`src/rtl/spi_byte_streamer.sv`:
```
// spi_byte_streamer: TX/RX byte FIFOs feeding an SPI master over its DV/Ready handshake
module spi_byte_streamer #(
    parameter int DEPTH = 8,
    parameter int CNT_W = 16
) (
    input  logic                     i_Clk,
    input  logic                     i_Rst,
    input  logic                     i_Wr_DV,
    input  logic [7:0]               i_Wr_Byte,
    input  logic                     i_Go,
    input  logic                     i_Rd_En,
    output logic [7:0]               o_Rd_Byte,
    output logic                     o_TX_Full,
    output logic [$clog2(DEPTH):0]   o_TX_Level,
    output logic                     o_RX_Empty,
    output logic [$clog2(DEPTH):0]   o_RX_Level,
    output logic                     o_TX_Ovf,
    output logic                     o_RX_Ovf,
    output logic                     o_Busy,
    output logic [CNT_W-1:0]         o_Xfer_Count,
    output logic                     o_TX_DV,
    output logic [7:0]               o_TX_Byte,
    input  logic                     i_TX_Ready,
    input  logic                     i_RX_DV,
    input  logic [7:0]               i_RX_Byte
);
    localparam int AW = $clog2(DEPTH);
    localparam int LW = AW + 1;

    typedef enum logic [1:0] {IDLE, ISSUE, WAIT_RX, WAIT_RDY} state_t;

    state_t        r_state, w_next;
    logic [7:0]    r_tx_mem [DEPTH];
    logic [7:0]    r_rx_mem [DEPTH];
    logic [AW-1:0] r_tx_wp, r_tx_rp, r_rx_wp, r_rx_rp;
    logic [LW-1:0] r_tx_lvl, r_rx_lvl;
    logic          r_tx_ovf, r_rx_ovf;
    logic [CNT_W-1:0] r_cnt;
    logic [7:0]    r_tx_byte;
    logic          w_tx_full, w_tx_empty, w_rx_full, w_rx_empty;
    logic          w_tx_push, w_tx_pop, w_rx_push, w_rx_pop, w_rx_dv;

    assign w_tx_full  = r_tx_lvl == LW'(DEPTH);
    assign w_tx_empty = r_tx_lvl == '0;
    assign w_rx_full  = r_rx_lvl == LW'(DEPTH);
    assign w_rx_empty = r_rx_lvl == '0;
    assign w_tx_pop   = r_state == ISSUE;
    assign w_tx_push  = i_Wr_DV && (!w_tx_full || w_tx_pop);
    assign w_rx_dv    = (r_state == WAIT_RX) && i_RX_DV;
    assign w_rx_pop   = i_Rd_En && !w_rx_empty;
    assign w_rx_push  = w_rx_dv && (!w_rx_full || w_rx_pop);

    assign o_Rd_Byte    = w_rx_empty ? 8'h00 : r_rx_mem[r_rx_rp];
    assign o_TX_Full    = w_tx_full;
    assign o_TX_Level   = r_tx_lvl;
    assign o_RX_Empty   = w_rx_empty;
    assign o_RX_Level   = r_rx_lvl;
    assign o_TX_Ovf     = r_tx_ovf;
    assign o_RX_Ovf     = r_rx_ovf;
    assign o_Busy       = r_state != IDLE;
    assign o_Xfer_Count = r_cnt;
    assign o_TX_DV      = r_state == ISSUE;
    assign o_TX_Byte    = r_tx_byte;

    // Next-state logic: one issue per byte, then wait for the echo and for the master to go ready again
    always_comb begin
        w_next = r_state;
        case (r_state)
            IDLE:     w_next = (i_Go && !w_tx_empty && i_TX_Ready) ? ISSUE : IDLE;
            ISSUE:    w_next = WAIT_RX;
            WAIT_RX:  w_next = i_RX_DV ? WAIT_RDY : WAIT_RX;
            WAIT_RDY: w_next = i_TX_Ready ? IDLE : WAIT_RDY;
            default:  w_next = IDLE;
        endcase
    end

    // FIFO storage; contents need no reset since levels gate every read
    always_ff @(posedge i_Clk) begin
        if (w_tx_push) r_tx_mem[r_tx_wp] <= i_Wr_Byte;
        if (w_rx_push) r_rx_mem[r_rx_wp] <= i_RX_Byte;
    end

    // State, pointers, levels, sticky flags, counter and the issued-byte register
    always_ff @(posedge i_Clk) begin
        if (i_Rst) begin
            r_state   <= IDLE;
            r_tx_wp   <= '0;
            r_tx_rp   <= '0;
            r_rx_wp   <= '0;
            r_rx_rp   <= '0;
            r_tx_lvl  <= '0;
            r_rx_lvl  <= '0;
            r_tx_ovf  <= 1'b0;
            r_rx_ovf  <= 1'b0;
            r_cnt     <= '0;
            r_tx_byte <= 8'h00;
        end else begin
            r_state   <= w_next;
            r_tx_wp   <= r_tx_wp + AW'(w_tx_push);
            r_tx_rp   <= r_tx_rp + AW'(w_tx_pop);
            r_rx_wp   <= r_rx_wp + AW'(w_rx_push);
            r_rx_rp   <= r_rx_rp + AW'(w_rx_pop);
            r_tx_lvl  <= r_tx_lvl + LW'(w_tx_push) - LW'(w_tx_pop);
            r_rx_lvl  <= r_rx_lvl + LW'(w_rx_push) - LW'(w_rx_pop);
            r_tx_ovf  <= r_tx_ovf | (i_Wr_DV && !w_tx_push);
            r_rx_ovf  <= r_rx_ovf | (w_rx_dv && !w_rx_push);
            r_cnt     <= r_cnt + CNT_W'(w_rx_dv);
            r_tx_byte <= (r_state == IDLE && w_next == ISSUE) ? r_tx_mem[r_tx_rp] : r_tx_byte;
        end
    end
endmodule

```
`config.mk`:
```
export PLATFORM = ihp-sg13g2
export DESIGN_NAME = spi_byte_streamer
export DESIGN_NICKNAME = d
export VERILOG_FILES = /design/src/rtl/spi_byte_streamer.sv
export SDC_FILE = /design/constraint.sdc
export NUM_CORES = 1
export LEC_CHECK = 0
export BUFFER_PORTS_ARGS = -buffer_cell sg13g2_buf_4
export CORE_MARGIN = 24
export CORE_UTILIZATION = 30
export DETAILED_ROUTE_END_ITERATION = 10
export GPL_TIMING_DRIVEN = 1
export PLACE_DENSITY = 0.49
export SETUP_SLACK_MARGIN = 0.15
export SLEW_MARGIN = 15
export SYNTH_ARGS = -nofsm -noshare
export SYNTH_HDL_FRONTEND = slang
export SYNTH_SLANG_ARGS = --single-unit
export TNS_END_PERCENT = 10
```
`constraint.sdc`:
```
create_clock -name i_Clk -period 2.9 [get_ports i_Clk]
set_input_delay 0.145 -clock i_Clk [delete_from_list [all_inputs] [get_ports i_Clk]]
set_output_delay 0.145 -clock i_Clk [all_outputs]
set_load 0.005 [all_outputs]
```
# --- Yosys cells after proc, flatten, opt, wreduce, memory -nomap -nowiden ---
# Memory sizes are Yosys's and may differ from the RTL's. A register that Yosys moved wholly into a read port is not among the register bits.
# Index checks and enable logic that the tools add are counted.
classes:
  n_addsub: 9
  mul: 0
  div_mod_pow: 0
  n_lt_le_gt_ge: 0
  eq_ne: 6
  shifts: 0
  mux: 10
  bitwise: 2
  reduce_logical: 21
op_table:
  columns: ["cell", "count"]
  rows:
  - ["adder 16 x 1 -> 16 bit", 1]
  - ["adder 3 x 1 -> 3 bit", 4]
  - ["logical AND 1 bit", 9]
  - ["adder 4 x 1 -> 4 bit", 2]
  - ["equality test 4 bit, second input constant", 2]
  - ["zero test 4 bit", 2]
  - ["two-way mux 8 bit", 1]
  - ["one-hot mux 2 bit (4 select lines)", 1]
  - ["subtractor 4 x 1 -> 4 bit", 2]
  - ["zero test 1 bit", 6]
  - ["two-way mux 1 bit", 6]
  - ["equality test 2 x 1 -> 1 bit, second input constant", 2]
  - ["equality test 2 bit, second input constant", 2]
  - ["two-way mux 3 bit", 1]
  - ["zero test 2 bit", 1]
  - ["logical OR 1 bit", 2]
  - ["two-way mux 2 bit", 1]
  - ["OR 1 bit", 2]
  - ["nonzero test 2 bit", 1]
totals:
  ff_bits: 40
  latchBits: 0
  ramBits: 128
  rom_bits: 0
  in_bits: 23
  output_inout_bits: 46
  wordCells: 60
  mem_count: 2
memory_table:
  columns: ["memory", "words", "word_bits", "rd", "rd_ports_with_merged_regs", "write_ports", "line", "rtl"]
  rows:
  - ["r_rx_mem", 8, 8, 1, 1, 1, "34", "logic [7:0] r_rx_mem [DEPTH];"]
  - ["r_tx_mem", 8, 8, 1, 1, 1, "33", "logic [7:0] r_tx_mem [DEPTH];"]

# --- Depth between registers and ports, before layout ---
# Gate-level depths: netlist (run 1).
logic_depth:
  word_depth: 8
  ltp_mapped: 7
  depth_no_buf: 5

# --- Worst setup path after synthesis (run 1) ---
# No wires, ideal clock.
synth_timing:
  kind: "flip-flop to flip-flop"
  startpoint: "register r_state[0]"
  endpoint: "register r_cnt[12] (netlist: o_Xfer_Count[12])"
  setup_time_ps: 126
  arrival_time_ps: 967
  required_ps: 2774
  setup_slack_ps: 1807
  stages_incl_launch_ff: 8
  path_buffers: 3
  period_less_slack_ps: 1093
  path_cell_list: "dfrbpq_1 -> buf_8 -> nand3b_1 -> buf_4 -> or4_1 -> buf_4 -> or3_1 -> a21oi_1"
synth_via:
  elab_chain_len: 3
synth_rtl:
  columns: ["item", "line", "rtl"]
  rows:
  - ["start: declaration", "32", "state_t r_state, w_next;"]
  - ["start signal: assignment", "98", "r_state <= w_next;"]
  - ["equality test 2 bit", "49", "assign w_rx_dv = (r_state == WAIT_RX) && i_RX_DV;"]
  - ["logical AND 1 bit", "49", null]
  - ["adder 16 x 1 -> 16 bit", "107", "r_cnt <= r_cnt + CNT_W'(w_rx_dv);"]
  - ["end signal: assignment", "107", null]
  - ["end: declaration", "38", "logic [CNT_W-1:0] r_cnt;"]
# Every way passes these cells.
# A chain may end at the register's enable or synchronous reset.

==> results of run 1 <==
## worst max path at each step
| stage | from | endpoint | cells after the start |
|---|---|---|---|
| 6_report | r_rx_rp[0] | o_Rd_Byte[7] | 6 |
| 3_3_place_gp | r_state[0] | r_rx_mem[1][0] | 5 |
| 4_1_cts | r_rx_rp[0] | o_Rd_Byte[7] | 6 |
| 2_1_floorplan | r_state[0] | o_Xfer_Count[12] | 7 |
| 5_1_grt | r_rx_rp[0] | o_Rd_Byte[7] | 6 |
| 3_5_place_dp | r_state[0] | r_rx_mem[1][5] | 5 |
## metrics by stage
| step | instance area (um^2) | worst slack [ns] |
|---|---|---|
| 3_5_place_dp | 17200 | 1.281 |
| 4_1_cts | 19070 | 0.9556 |
| 5_1_grt | 19070 | 0.8768 |
| 3_3_place_gp | 17200 | 1.318 |
| 2_1_floorplan | 16630 | 1.807 |
| 6_report | 19070 | 1.036 |
## final cells by class
cell class / count / area [um^2] / area share, %
tie: 176 / 1277 / 6.698
clock inverter: 16 / 87.09 / 0.4567
sequential: 176 / 8622 / 45.21
timing repair buffer: 122 / 1537 / 8.059
clock buffer: 49 / 1504 / 7.888
inverter: 19 / 103.4 / 0.5423
multi-input combinational: 401 / 5939 / 31.14
## synth_stat cells (7+ instances only)
cell type	number
nand3_1	15
nand2b_1	8
a21oi_1	42
dfrbpq_1	176
o21ai_1	20
nor3_1	11
and3_1	7
mux2_1	133
mux4_1	32
nor2_1	36
inv_1	19
buf_4	13
buf_1	37
nor2b_1	15
xnor2_1	12
nand2_1	19
or3_1	8
buf_2	18
nand4_1	11
## state kept, by name, summed over array words and instances, names as in the netlist
name / flops
o_TX_Byte: 8
o_TX_Ovf: 1
r_tx_rp: 3
r_state: 2
r_rx_rp: 3
o_Xfer_Count: 16
o_RX_Level: 4
o_TX_Level: 4
o_RX_Ovf: 1
r_tx_wp: 3
r_rx_mem: 64
r_rx_wp: 3
r_tx_mem: 64
## worst max-delay path, delay by kind of cell, from the launching register on
kind / cells / cell delay, ns
buf+inv: 3 / 0.68
flops: 1 / 0.33
compound gates: 1 / 0.15
mux: 1 / 0.14
simple gates: 1 / 0.06
## cell families (layout without fill, tap and decap cells)
logic type             after synthesis  in the layout  share of synthesized area, %
AO/OA/AOI/OAI                       67             67                         4.062
XOR/XNOR                            18             18                         1.701
buffers and inverters               90            206                         5.173
flip-flops                         176            176                         56.12
multiplexers                       165            165                         23.64
other                                1            176                       0.04724
AND/OR/NAND/NOR                    151            151                         9.248
## routing by layer
metal	share of wire (%)	global-route usage, %	up-vias
Metal1	-	-	2928
Metal2	53	11.11	2357
Metal3	47	8.495	14
Metal4	0.22	0	0
Metal5	0	0	-
## power by group through the flow
stage / Combinational (mW) / Sequential [mW] / Clock [mW]
2_1_floorplan: 0.515 / 3.71 / 0
3_3_place_gp: 0.734 / 3.78 / 0
3_5_place_dp: 0.730 / 3.77 / 0
4_1_cts: 0.755 / 3.75 / 2.52
5_1_grt: 0.822 / 3.76 / 2.63
6_report: 0.740 / 3.74 / 2.47
==> summary.txt, run 1 <==
HP Start: i_TX_Ready
most frequent cells in the layout: dfrbpq_1, tiehi, mux2_1
Clk pwr share: 35.5%
vias per cell: 5.526
Hold WS: 0.05149 ns
die width: 274.3 um
WP data arrival: 1.72 ns
top_reg_cell synth: dfrbpq_1
Final Hold Vio Count: 0
Final Non-Filler Cells: 959
port bufs: 68
Final Net Count: 968
Internal: 5.703 mW
gr ovfl total: 0
sequential area share after synthesis: 56.12%
Metal4 wire length: 61 um
DRT Metal2 WL: 14530 um
Peak Freq: 536.6 MHz
clock-pin slew on the worst setup and hold paths: 0.03 ns
relative slew slack: 72.96%
sw power: 1.246 mW
post-route minimum period: 1.864 ns
Worst setup SP type: flip-flop
Synth top area share: 56.12%
Initial DRC Count: 135
final setup fails: 0
vias in the first global route: 5831
crit-path max cell delay: 0.33 ns
setup bufs post-CTS: 0
Final Max Slew Viols: 0
Hold Crit Class: primary input to flip-flop
critical path fanouts, max: 8
Initial Util: 30.47%
Pwr per Cell Area: 364.5 mW/mm^2
pins over their fanout limit: 1
Final ANT Viol Nets: 0
final core occ: 37.82%
flop-to-flop setup slack: 1.28 ns
Max Cap Violations: 0
FF-to-FF path depth: 5
Period Utilization, post-route: 64.26%
Power Total: 6.951 mW
Final Skew: 0.01018 ns
DR DRC count: 0
P_leak: 2072 nW
Die ar.: 0.07524 mm^2
CP required: 2.76 ns
Metal3 wire len: 13060 um
die height: 274.3 um
post-synthesis cell count: 668
clock buffer count from CTS: 49
row count: 59
cts repair resizes: 0
core area: 0.05042 mm^2
gpl congestion: 0.5086
Setup CP Type: flip-flop to primary output
Comb power frac: 10.6%
RSZ-0062 raised after global routing: no
first-pass GRT wire length: 41880 um
CP endpoint kind: primary output
Worst path slowest cell: dfrbpq_1
wire per inst: 28.82 um
layout cell share with drive strength beyond 1: 12.83%
Synth cell types: 33
CTS root buf: buf_8
Max Buffers Root-to-Sink: 3
antenna violations before repair: 0
Worst Hold Depth: 3
Filler Cells Inserted: 3122
Max IR drop VDD: 6.045 mV
Hold Path End: r_state[1]
P&R area growth vs syn: 24.13%
1st-pass router iterations: 4
setup_tns: 0 ns
Vias: 5299
Yosys reg bits: 176
Worst-Margin Slew: 0.6781 ns
failing checks: max-fanout violations
clock latency on the worst-skew pair: 0.37 ns
Synth area leaders: dfrbpq_1, mux2_1, mux4_1, a21oi_1, buf_1
hold-fix buffers at CTS: 17
Net Sw Frac: 17.93%
Seq pwr share: 53.8%
Mapped Area: 0.01536 mm^2
I/O pins: 69
Mapped Avg Cell Area: 23.00 um^2
Cell Count Post-Placement: 877
ant diodes: 0
reg2reg end: r_rx_mem[5][7]
Critical Path, Cell by Cell: buf_1, buf_1, mux4_1, nand2_1, a21oi_1, buf_4
largest net degree at the start of global routing: 17
cell taking the most area after synthesis: dfrbpq_1
# Taps: 0
Synth Warn #: 1
reg-to-reg startpoint: r_state[0]
CTS tree: built
Most common cell on crit path: buf_1
Tot GR Track Use: 4.843%
H-Tree Depth: 5
DP HPWL: 19600 um
CTS Sinks: 176
Post-Route WL: 27640 um
status: finished, violations left
No activity file was read; power rests on OpenSTA's default activity.
==> inputs of run 2 (changes only) <==
==> constraint.sdc (replaced) <==
create_clock -name i_Clk -period 1.75 [get_ports i_Clk]
set_input_delay 0.0875 -clock i_Clk [delete_from_list [all_inputs] [get_ports i_Clk]]
set_output_delay 0.0875 -clock i_Clk [all_outputs]
set_load 0.005 [all_outputs]
==> run 2 against run 1 <==
The flow still finishes with violations (max-fanout violations). Critical endpoint is now r_tx_mem[5][1]. Clock skew is 0.0032 ns lower. Sequential share of layout area is 0.45 points lower. Critical path type is now flip-flop to flip-flop. Total power grew 66%. Global-route usage about the same. Cell area grew 1.0%. Sequential power increased by 66%. Non-clock buffer count increased by 15. Flip-flop and latch count did not move. Utilization rose by 0.38 points. Critical path depth down 1. Cell count is 1.6% higher.
==> summary.txt, run 2 (synthesis gave the netlist of run 1 again) <==
H-Tree Depth: 5 (unchanged)
1st-pass router iterations: 4 (unchanged)
clock latency on the worst-skew pair: 0.37 ns (about the same)
Final Skew: 0.006949 ns (-0.003228 ns)
wire per inst: 27.86 um (-3.4%)
P_leak: 2075 nW (+0.13%)
Setup CP Type: flip-flop to flip-flop
Final ANT Viol Nets: 0 (unchanged)
RSZ-0062 raised after global routing: yes
antenna violations before repair: 0 (unchanged)
vias per cell: 5.511 (-0.26%)
Peak Freq: 627.1 MHz
status: finished, violations left
clock-pin slew on the worst setup and hold paths: 0.03 ns (about the same)
Tot GR Track Use: 4.800% (-0.044 points)
post-route minimum period: 1.595 ns
Worst-Margin Slew: 0.6656 ns (-0.01253 ns)
Worst Hold Depth: 4 (+1)
Initial Util: 30.47% (unchanged)
Power Total: 11.52 mW (+66%)
Post-Place Setup Slack: 0.1223 ns (-1.158 ns)
P&R area growth vs syn: 25.37%
pins over their fanout limit: 1 (unchanged)
CTS root buf: buf_8
Critical Path, Cell by Cell: nand2b_2, nand3_1, buf_1, nand4_1, mux2_1
setup_tns: 0 ns (unchanged)
Vias: 5368 (+1.3%)
# Taps: 0 (unchanged)
CTS tree: built
HP Start: i_Wr_DV
most frequent cells in the layout: dfrbpq_1, tiehi, mux2_1
Worst setup SP type: flip-flop
crit-path max cell delay: 0.59 ns (+0.26 ns)
layout cell share with drive strength beyond 1: 13.76% (+0.93 points)
reg-to-reg startpoint: r_state[1]
CTS Sinks: 176 (unchanged)
FF-to-FF path depth: 5 (unchanged)
final setup fails: 0 (unchanged)
failing checks: max-fanout violations
Max Buffers Root-to-Sink: 3 (unchanged)
Max Cap Violations: 0 (unchanged)
die width: 274.3 um (unchanged)
Die ar.: 0.07524 mm^2 (unchanged)
first-pass GRT wire length: 41850 um (about the same)
Period Utilization, post-route: 91.13%
I/O pins: 69 (unchanged)
row count: 59 (unchanged)
flop-to-flop setup slack: 0.16 ns (-1.12 ns)
WP data arrival: 1.84 ns (+0.12 ns)
vias in the first global route: 5975 (+2.5%)
ant diodes: 0 (unchanged)
Pwr per Cell Area: 598.3 mW/mm^2 (+64%)
DP HPWL: 19670 um (+0.34%)
gpl congestion: 0.5095 (+0.18%)
Hold Crit Class: primary input to flip-flop
Final Net Count: 983 (+1.5%)
Worst path slowest cell: nand4_1
relative slew slack: 73.46% (+0.50 points)
Initial DRC Count: 171 (+27%)
Post-Route WL: 27130 um (-1.8%)
port bufs: 68 (unchanged)
gr ovfl total: 0 (unchanged)
core area: 0.05042 mm^2 (unchanged)
DR DRC count: 0 (unchanged)
Hold Path End: r_tx_wp[0]
Max IR drop VDD: 5.159 mV (-15%)
Final Hold Vio Count: 0 (unchanged)
CP required: 2.00 ns (-0.76 ns)
critical path fanouts, max: 8 (unchanged)
die height: 274.3 um (unchanged)
reg2reg end: r_tx_mem[5][1]
Final Max Slew Viols: 0 (unchanged)
fin worst setup slack: 0.1553 ns (-0.8812 ns)
largest net degree at the start of global routing: 17 (unchanged)
CP endpoint kind: flip-flop
clock buffer count from CTS: 49 (unchanged)
run 2: worst max path at each step:
stage                   from                to  slack, ns
6_report          r_state[1]    r_tx_mem[5][1]       0.16
5_1_grt        o_RX_Level[0]      o_Rd_Byte[7]       0.03
4_1_cts           r_state[1]    r_tx_mem[1][2]       0.13
3_5_place_dp      r_state[1]    r_tx_mem[5][1]       0.12
3_3_place_gp      r_state[1]    r_tx_mem[1][2]       0.17
2_1_floorplan     r_state[0]  o_Xfer_Count[12]       0.66
run 2: routing by layer:
metal / global-route usage (%) / vias to the layer above / wire [um] / share of wire, %
Metal3: 8.513 / 20 / 13040 / 48
Metal5: 0 / - / 0 / 0
Metal1: - / 2955 / - / -
Metal2: 10.89 / 2393 / 14010 / 52
Metal4: 0 / 0 / 79 / 0.29
run 2: stage by stage:
| step | cells | cell area [um^2] | utilization (%) | hold WS (ns) |
|---|---|---|---|---|
| 6_report | 974 | 19260 | 38.20 | 0.02968 |
| 4_1_cts | 973 | 19250 | 38.17 | 0.001786 |
| 3_5_place_dp | 889 | 17330 | 34.37 | 0.2956 |
| 2_1_floorplan | 843 | 16630 | - | 0.2481 |
| 3_3_place_gp | 889 | 17330 | 34.37 | 0.2917 |
| 5_1_grt | 974 | 19260 | 38.20 | 0.01149 |
run 2: worst max-delay path, delay by kind of cell, from the launching register on:
kind,cells,cell delay [ns]
multiplexers,1,0.25
AND/OR/NAND/NOR,3,0.83
flip-flops,1,0.21
buffers and inverters,1,0.17
run 2: what timing repair did:
action | CTS | global route
resized for setup | 3 | 0
hold endpoints to repair | 135 | 0
pin swaps | 0 | 1
setup buffers | 0 | 1
hold buffers | 19 | 0
endpoints found under the setup margin | 16 | 33
run 2: layout make-up:
type,instances,area [um^2]
Clock inverter,16,87.09
Timing Repair Buffer,137,1722
Multi-Input combinational cell,401,5944
Clock buffer,49,1504
Tie cell,176,1277
Inverter,19,103.4
Sequential cell,176,8622
Fill cell,3061,31160
run 2: report_power, final:
| part | internal (mW) | switching (mW) | total, mW |
|---|---|---|---|
| clock network | 2.74 | 1.35 | 4.09 |
| logic | 0.716 | 0.528 | 1.24 |
| registers | 6.01 | 0.183 | 6.19 |
==> inputs of run 3 (changes only) <==
--- a/config.mk
+++ b/config.mk
@@ -6,12 +6,15 @@
 export NUM_CORES = 1
 export LEC_CHECK = 0
 export BUFFER_PORTS_ARGS = -buffer_cell sg13g2_buf_4
+export CELL_PAD_IN_SITES_DETAIL_PLACEMENT = 2
+export CELL_PAD_IN_SITES_GLOBAL_PLACEMENT = 2
 export CORE_MARGIN = 24
 export CORE_UTILIZATION = 30
 export DETAILED_ROUTE_END_ITERATION = 10
 export GPL_TIMING_DRIVEN = 1
-export PLACE_DENSITY = 0.49
+export PLACE_DENSITY = 0.62
 export SETUP_SLACK_MARGIN = 0.15
+export SKIP_LAST_GASP = 1
 export SLEW_MARGIN = 15
 export SYNTH_ARGS = -nofsm -noshare
 export SYNTH_HDL_FRONTEND = slang
==> run 3 against run 2 <==
Wire length increased by 8.8%. Via count up 0.26%. Critical path type unchanged. Combinational power is essentially flat. Sequential share of layout area about the same. Sequential power hardly changed. Count of clock-buffer cells in the layout is the same. Hold slack gained 0.015 ns. Total power rose by 0.45%. Largest power group unchanged. The flow still finishes with violations (max-fanout violations).
==> summary.txt, run 3 (synthesis gave the netlist of run 1 again) <==
Period Utilization, post-route: 88.52% (-2.6 points)
gpl congestion: 0.4900 (-3.8%)
CP endpoint kind: flip-flop
ant diodes: 0 (unchanged)
first-pass GRT wire length: 45880 um (+9.6%)
# Taps: 0 (unchanged)
fin worst setup slack: 0.2010 ns (+0.04572 ns)
Hold Crit Class: primary input to flip-flop
DR DRC count: 0 (unchanged)
post-route minimum period: 1.549 ns (-0.04572 ns)
antenna violations before repair: 0 (unchanged)
Worst setup SP type: flip-flop
layout cell share with drive strength beyond 1: 13.66% (-0.10 points)
CTS root buf: buf_8
Max Cap Violations: 0 (unchanged)
failing checks: max-fanout violations
Post-Route WL: 29520 um (+8.8%)
P&R area growth vs syn: 25.39% (about the same)
Final ANT Viol Nets: 0 (unchanged)
final setup fails: 0 (unchanged)
vias per cell: 5.526 (+0.26%)
Peak Freq: 645.6 MHz (+3.0%)
relative slew slack: 72.75% (-0.71 points)
Internal: 9.471 mW (about the same)
1st-pass router iterations: 4 (unchanged)
Die ar.: 0.07524 mm^2 (unchanged)
Metal2 Use GR: 12.48% (+1.6 points)
critical path fanouts, max: 8 (unchanged)
port bufs: 68 (unchanged)
largest net degree at the start of global routing: 17 (unchanged)
most frequent cells in the layout: tiehi, dfrbpq_1, mux2_1
GR peak layer: Metal2
Final Skew: 0.007622 ns (+0.0006736 ns)
Net Sw Frac: 18.16% (+0.31 points)
placed instance area: 0.01729 mm^2 (-0.23%)
Initial DRC Count: 187 (+9.4%)
Final Max Slew Viols: 0 (unchanged)
Max Buffers Root-to-Sink: 3 (unchanged)
die height: 274.3 um (unchanged)
core area: 0.05042 mm^2 (unchanged)
Pwr per Cell Area: 600.9 mW/mm^2 (+0.44%)
die width: 274.3 um (unchanged)
RSZ-0062 raised after global routing: yes
Initial Util: 30.47% (unchanged)
DP HPWL: 21220 um (+7.9%)
Comb power frac: 10.9% (about the same)
Clk pwr share: 35.6% (about the same)
wire per inst: 30.30 um (+8.8%)
pins over their fanout limit: 1 (unchanged)
I/O pins: 69 (unchanged)
Seq pwr share: 53.5% (-0.2 points)
row count: 59 (unchanged)
Final Net Count: 983 (unchanged)
H-Tree Depth: 5 (unchanged)
Tot GR Track Use: 5.236% (+0.44 points)
clock latency on the worst-skew pair: 0.37 ns (about the same)
clock buffer count from CTS: 49 (unchanged)
P_leak: 2047 nW (-1.4%)
gr ovfl total: 0 (unchanged)
Setup CP Type: flip-flop to flip-flop
Worst-Margin Slew: 0.6834 ns (+0.01782 ns)
Post-Place Setup Slack: 0.1435 ns (+0.02119 ns)
Finished Cell Area: 0.01926 mm^2 (about the same)
Filler Cells Inserted: 3232 (+5.6%)
status: finished, violations left
CP required: 1.99 ns (about the same)
CTS tree: built
WP data arrival: 1.79 ns (-0.05 ns)
GRT Metal4 Usage: 0% (unchanged)
clock-pin slew on the worst setup and hold paths: 0.03 ns (about the same)
Max IR drop VDD: 5.148 mV (-0.20%)
setup_tns: 0 ns (unchanged)
vias in the first global route: 6294 (+5.3%)
sw power: 2.102 mW (+2.2%)
Cell Count Post-Placement: 886 (-0.34%)
Vias: 5382 (+0.26%)
Final Hold Vio Count: 0 (unchanged)
most common cell after layout, fill and taps aside: tiehi
CTS Sinks: 176 (unchanged)
Final Non-Filler Cells: 974 (unchanged)
Metal3 Use GR: 8.812% (+0.30 points)
[run 3: layout make-up]
| cell class | count | area (um^2) | share of cell area [%] |
|---|---|---|---|
| tie | 176 | 1277 | 6.631 |
| clock inverter | 16 | 87.09 | 0.4521 |
| sequential | 176 | 8624 | 44.77 |
| multi-input combinational | 401 | 5939 | 30.83 |
| inverter | 19 | 105.2 | 0.5463 |
| clock buffer | 49 | 1504 | 7.808 |
| timing repair buffer | 137 | 1727 | 8.967 |
[run 3: routing by layer]
layer / vias up / wire (um)
Metal5: - / 0
Metal4: 0 / 85
Metal3: 10 / 13630
Metal2: 2408 / 15800
Metal1: 2964 / -
[run 3: metrics by stage]
stage | hold WS [ns] | power [mW] | utilization, %
final | 0.04427 | 11.57 | 38.21
after global routing | 0.05640 | 12.06 | 38.21
after detailed placement | 0.2640 | 7.506 | 34.29
after global placement | 0.2561 | 7.498 | 34.29
after floorplan | 0.2481 | 7.003 | -
after CTS | 0.02780 | 11.72 | 38.15
[run 3: power by group through the flow]
stage / Sequential, mW / Combinational [mW] / Clock (mW)
5_1_grt: 6.22 / 1.42 / 4.42
4_1_cts: 6.20 / 1.31 / 4.22
6_report: 6.19 / 1.27 / 4.12
3_5_place_dp: 6.24 / 1.26 / 0
2_1_floorplan: 6.15 / 0.853 / 0
3_3_place_gp: 6.24 / 1.26 / 0
[run 3: final timing paths]
| kind | cells after the start | from | slack (ns) | to |
|---|---|---|---|---|
| setup reg to reg | 4 | r_state[0] | 0.20 | r_rx_mem[2][7] |
| setup / recovery | 4 | r_state[0] | 0.20 | r_rx_mem[2][7] |
| hold / removal | 5 | i_RX_DV | 0.04 | r_state[0] |
| hold reg to reg | 2 | o_TX_Ovf | 0.28 | o_TX_Ovf |
[run 3: timing repair]
item | CTS | global route
gates cloned | 0 | 0
endpoints found under the setup margin | 19 | 81
setup buffers | 0 | 2
hold buffers | 21 | 0
pin swaps | 0 | 2
endpoints found under the hold margin | 140 | 0
resized for setup | 3 | 0
[run 3: worst max-delay path, cell delays in order (launching register included)]
cell and delay (ns):
dfrbpq_1 0.19, nand3b_1 0.20, a21oi_2 0.18, nand3_1 0.60
mux2_1 0.26
